$ cat config.mk
export PLATFORM = asap7
export DESIGN_NAME = scd_core
export DESIGN_NICKNAME = d
export VERILOG_FILES = /design/src/rtl/scd_core.sv
export SDC_FILE = /design/constraint.sdc
export NUM_CORES = 2
export LEC_CHECK = 0
export ABC_AREA = 1
export BUFFER_PORTS_ARGS = -buffer_cell BUFx2_ASAP7_75t_R
export CORE_MARGIN = 0.75
export CORE_UTILIZATION = 58
export CORNER = TC
export CTS_BUF_LIST = BUFx8_ASAP7_75t_R BUFx16f_ASAP7_75t_R
export CTS_CLUSTER_SIZE = 25
export DETAILED_ROUTE_END_ITERATION = 6
export GPL_TIMING_DRIVEN = 0
export PLACE_DENSITY = 0.86
export SLEW_MARGIN = 0
export SYNTH_ARGS = -nofsm -noshare
export SYNTH_HDL_FRONTEND = slang
export SYNTH_SLANG_ARGS = --single-unit
$ cat constraint.sdc
# times in ps, capacitances in fF
create_clock -name clk -period 892 [get_ports clk]
set_input_delay 89.2 -clock clk [delete_from_list [all_inputs] [get_ports clk]]
set_output_delay 89.2 -clock clk [all_outputs]
set_load 2 [all_outputs]
$ cat src/rtl/scd_core.sv
// scd_core: 16-bit multi-cycle CPU with a 128x16 unified memory.
// A loader fills memory while rst is high; halted flags program end.
module scd_core (
    input  logic        clk,
    input  logic        rst,
    input  logic        ld_we,
    input  logic [6:0]  ld_addr,
    input  logic [15:0] ld_data,
    output logic        halted,
    output logic [7:0]  dbg_pc
);

    typedef enum logic [1:0] {
        S_FETCH = 2'd0,
        S_EXEC  = 2'd1,
        S_WB    = 2'd2,
        S_HALT  = 2'd3
    } state_t;

    state_t      r_state;
    state_t      w_next;
    logic [7:0]  r_pc;
    logic [7:0]  w_pc_nxt;
    logic [15:0] r_ir;
    logic [15:0] r_rf [16];
    logic [15:0] r_mem [128];
    logic [15:0] r_mem_out;
    logic        r_halted;

    logic [15:0] w_ins;
    logic [3:0]  w_op;
    logic [3:0]  w_d;
    logic [3:0]  w_a;
    logic [3:0]  w_b;
    logic [7:0]  w_imm;
    logic [15:0] w_ra;
    logic [15:0] w_rb;
    logic [15:0] w_rd;
    logic [15:0] w_alu;
    logic [6:0]  w_ea_word;
    logic [6:0]  w_mem_word;
    logic        w_mem_we;
    logic        w_rf_we;
    logic [15:0] w_rf_wd;
    logic        w_halt_set;

    // In EXEC decode straight from the memory output; IR serves WB.
    assign w_ins = (r_state == S_EXEC) ? r_mem_out : r_ir;
    assign w_op  = w_ins[15:12];
    assign w_d   = w_ins[11:8];
    assign w_a   = w_ins[7:4];
    assign w_b   = w_ins[3:0];
    assign w_imm = w_ins[7:0];
    assign w_ra  = r_rf[w_a];
    assign w_rb  = r_rf[w_b];
    assign w_rd  = r_rf[w_d];

    // Effective address is an 8-bit byte address; bit 0 selects nothing.
    assign w_ea_word = 7'((w_ra[7:0] + w_rb[7:0]) >> 1);

    assign halted = r_halted;
    assign dbg_pc = r_pc;

    // ALU result for opcodes 1..7, mod 2^16, no flags.
    always_comb begin
        w_alu = '0;
        case (w_op)
            4'h1:    w_alu = w_ra + w_rb;
            4'h2:    w_alu = w_ra - w_rb;
            4'h3:    w_alu = w_ra & w_rb;
            4'h4:    w_alu = w_ra | w_rb;
            4'h5:    w_alu = w_ra ^ w_rb;
            4'h6:    w_alu = w_ra << w_rb[3:0];
            4'h7:    w_alu = w_ra >> w_rb[3:0];
            default: w_alu = '0;
        endcase
    end

    // Next-state, PC, memory bus and register write control.
    always_comb begin
        w_next     = r_state;
        w_pc_nxt   = r_pc;
        w_mem_word = r_pc[7:1];
        w_mem_we   = 1'b0;
        w_rf_we    = 1'b0;
        w_rf_wd    = w_alu;
        w_halt_set = 1'b0;
        unique case (r_state)
            S_FETCH: w_next = S_EXEC;
            S_EXEC: begin
                w_next   = S_FETCH;
                w_pc_nxt = r_pc + 8'd2;
                case (w_op)
                    4'h1, 4'h2, 4'h3, 4'h4,
                    4'h5, 4'h6, 4'h7: w_rf_we = 1'b1;
                    4'h8: w_pc_nxt = w_imm;
                    4'h9: begin
                        if (w_rd == 16'h0000) w_pc_nxt = w_imm;
                    end
                    4'hC: begin
                        w_halt_set = 1'b1;
                        w_next     = S_HALT;
                    end
                    4'hD: begin
                        w_mem_word = w_ea_word;
                        w_mem_we   = 1'b1;
                    end
                    4'hE: begin
                        w_mem_word = w_ea_word;
                        w_next     = S_WB;
                    end
                    4'hF: begin
                        w_rf_we = 1'b1;
                        w_rf_wd = {8'h00, w_imm};
                    end
                    default: ;
                endcase
            end
            S_WB: begin
                w_rf_we = 1'b1;
                w_rf_wd = r_mem_out;
                w_next  = S_FETCH;
            end
            S_HALT: w_next = S_HALT;
        endcase
    end

    // Memory: loader owns the write port in reset, core otherwise.
    always_ff @(posedge clk) begin
        if (rst) begin
            if (ld_we) r_mem[ld_addr] <= ld_data;
        end else if (w_mem_we) begin
            r_mem[w_mem_word] <= w_rd;
        end
        r_mem_out <= r_mem[w_mem_word];
    end

    // Control state: FSM, PC, IR and halted flag.
    always_ff @(posedge clk) begin
        if (rst) begin
            r_state  <= S_FETCH;
            r_pc     <= '0;
            r_ir     <= '0;
            r_halted <= 1'b0;
        end else begin
            r_state <= w_next;
            r_pc    <= w_pc_nxt;
            if (r_state == S_EXEC) r_ir <= r_mem_out;
            if (w_halt_set) r_halted <= 1'b1;
        end
    end

    // Register file: cleared in reset, one write port.
    always_ff @(posedge clk) begin
        if (rst) begin
            for (int i = 0; i < 16; i++) r_rf[i] <= '0;
        end else if (w_rf_we) begin
            r_rf[w_d] <= w_rf_wd;
        end
    end

endmodule

==> run summary <==
Outcome: finished, violations left
Failing checks: setup timing
Area grow syn2layout: 8.63%
# DRC: 0
Synth Area per Inst: 0.122 sq um
GR Overflow Total: 0
Async SR Flop Fraction: 0%
Global route hottest layer: M2
Max Slew Vio Count: 0
CP Max Fanout: 10
Maximum buffer depth of the clock tree: 4
DIE AREA: 3330 sq um
Leading area contributor after synthesis: DFFHQNx1
DRT M2 WL: 17.1 mm
Layout filler cell count: 14830
Synth area leaders: DFFHQNx1, AO21x1, NOR2x1
H-tree levels: 3
TNS Setup: -2527 ps
Post-DRT Antenna Nets: 0
Largest family of logic cells by synthesized area: compound AO/OA/AOI/OAI gates
DR WL M4: 17.0 mm
M3 Wirelength: 30.5 mm
Post-synthesis simple-gate area fraction: 18.4%
Worst skew pair latency: 136 ps
Router iterations before antenna repair: 6
Gpl congestion: 0.799
Unique masters post-synth: 45
Worst slew margin: 18.1%
Share of the yosys chip area belonging to registers: 37.4%
Global Route M2 Usage: 46.7%
PwrDens: 4520 nW/um^2
Top_reg_cell synth: DFFHQNx1
RSZ-0062 raised after global routing: true
CTS tree: done
TritonCTS buffer count: 125
Vias per inst: 9.72
Tcrit/Tclk final: 102%
Starting density of the core: 58.3%
Post-synthesis adder-cell area fraction: 0.0781%
CP required: 1003 ps
Syn Inst Count: 14975
Startpoint Class: flop
Synth top area share: 37.4%
Actual slew at the worst max-slew pin: 262 ps
CP Class: flop to flop
Maximum clock frequency: 1.09 GHz
Xor/xnor cell area share of the yosys netlist: 0.188%
Share of layout cells above drive strength 1: 26.7%
Reg clk slew, reported paths: 17 ps
Arrival time worst endpoint: 1025 ps
Post-layout min period: 914 ps
IO buf count: 33
Post-synthesis compound-gate area fraction: 35.7%
Core Footprint: 3140 sq um
Post-Synthesis Cell Area: 1830 sq um
Max Cap Violations: 0
Setup Skew: 21.6 ps
Clk sinks: 2347
Setup ws final: -22.2 ps
Largest stage delay, worst path: 63 ps
Detail Placement HPWL: 52.2 mm
Wire length per cell: 4.45 microns
Vias: 157561
Ys Warns: 1
Fin nets: 15524
Final hold vios: 0
Peak VDD IR: 2700 uV
First-pass GRT wire length: 92.1 mm
Top Ports: 35
M4 Use GR: 16.5%
Leakage: 2030 nW
Post-Route WL: 72.2 mm
1st-iter DRT viols: 4317
Worst Hold Slack: 22.7 ps
Die span in y: 57.7 microns
Syn_nets: 15008
Chip Width: 57.7 microns
Rows: 207
Cell repeated most along the worst path: NAND2x1
Root Buffer: BUFx16f
CP Capture Type: flop
Slowest CP cell: FAx1
Vias in the first global route: 124751
GR Layer Usage M3: 43.9%
Diodes inserted: 0
GRT Total Usage: 24.1%
Setup violators final: 468
Min-delay worst type: primary input to flop
Pin count of the biggest net entering global routing: 26
Synth Register Bits: 2347
## synthesized netlist by cell type, drive strengths merged (30+ instances only)
cell type and n:
INV 1038, OA21 1569, NAND2 1622, NAND3 30
AO22 105, BUF 1352, OAI21 969, AO221 32
AND2 96, OAI22 112, AND3 42, NOR2 1910
DFFHQN 2347, AO21 2896, AOI21 735
## critical path: cells and delay by family, from the launching register on
family                     cells  cell delay (ps)
AOI/OAI and AO/OA              5              120
and+or+nand+nor               12              304
DFF                            1               54
adders and majority gates      1               63
buffers and inverters         10              295
## per-layer routing
layer,vias up,part of all wire [%]
M1,50563,-
M2,81556,24
M3,20755,42
M4,4005,23
M5,616,9.1
M6,66,1.2
M7,-,0.33
## sequential cells by signal, summed over array words and instances, names as in the netlist
| signal | cells |
|---|---|
| r_mem | 2048 |
| r_rf | 256 |
| r_ir | 16 |
| r_mem_out | 16 |
| dbg_pc | 8 |
| r_state | 2 |
| halted | 1 |
## cells in the final DEF (no fill, tap or decap), drive strengths merged, types with 3 or more instances in the layout
cell type / netlist / layout
OA21: 1569 / 1569
DFFHQN: 2347 / 2347
AO221: 32 / 32
BUF: 1352 / 1889
CKINVDC: 0 / 7
OAI22: 112 / 112
AOI22: 9 / 9
AND4: 4 / 4
OR4: 5 / 5
XOR2: 18 / 18
NAND3: 30 / 30
AOI21: 735 / 735
NOR2: 1910 / 1910
OR3: 24 / 24
XNOR2: 3 / 3
AO21: 2896 / 2896
AOI211: 5 / 5
AND3: 42 / 42
OA211: 8 / 8
NOR3: 21 / 21
FA: 7 / 7
AOI221: 11 / 11
INV: 1038 / 1107
AND2: 96 / 96
OAI21: 969 / 969
NAND2: 1622 / 1623
AO22: 105 / 105
## final timing paths
check	from	end	slack, ps	cells after the start
worst max-delay path	r_state[1]	r_mem[10][6]	-22	28
worst min register to register	r_rf[15][0]	r_rf[15][0]	53	1
worst min-delay path	rst	r_ir[12]	23	2
worst max register to register	r_state[1]	r_mem[10][6]	-22	28
## cells by family after synthesis
kind of cell	Yosys count
flip-flops	2347
adder cells (fa/ha/maj)	7
AO/OA/AOI/OAI	6453
AND/OR/NAND/NOR	3757
buffers and inverters	2390
XOR/XNOR	21
## report_power, final
group,leakage [nW],total (mW),switching (mW),internal [mW]
combinational,1440,3.12,1.97,1.15
clock,79.1,2.32,1.19,1.13
sequential,510,3.55,0.135,3.41
## stage by stage
stage               power, mW  instances  setup slack [ps]  cell area (sq um)  util [%]
finish                   8.99      16212             -22.2               1990      63.4
global route             9.01      16212             -31.6               1990      63.4
CTS                      8.76      15907             0.261               1920      61.1
detailed placement       6.56      15631              -191               1850      59.0
global placement         6.54      15631              -184               1850      59.0
floorplan                5.93      14975             -2.67               1830         -
## what timing repair did
item / CTS / global route
gates cloned: 2 / 149
pin swaps: 29 / 46
gates resized for setup: 249 / 1304
setup buffers: 50 / 157
hold buffers: 0 / 0
endpoints found under the setup margin: 2064 / 2063
## cell type report
| cell class | count | area, sq um | share of cell area (%) |
|---|---|---|---|
| Buffer | 1350 | 125 | 6.29 |
| Clock inverter | 76 | 7.19 | 0.362 |
| Inverter | 1038 | 46.5 | 2.34 |
| Sequential cell | 2347 | 684 | 34.4 |
| Timing Repair Buffer | 390 | 41.2 | 2.08 |
| Clock buffer | 149 | 46.0 | 2.32 |
| Tap cell | 623 | 18.2 | 0.914 |
| Multi-Input combinational cell | 10239 | 1020 | 51.3 |
(Power assumes the default switching activity.)
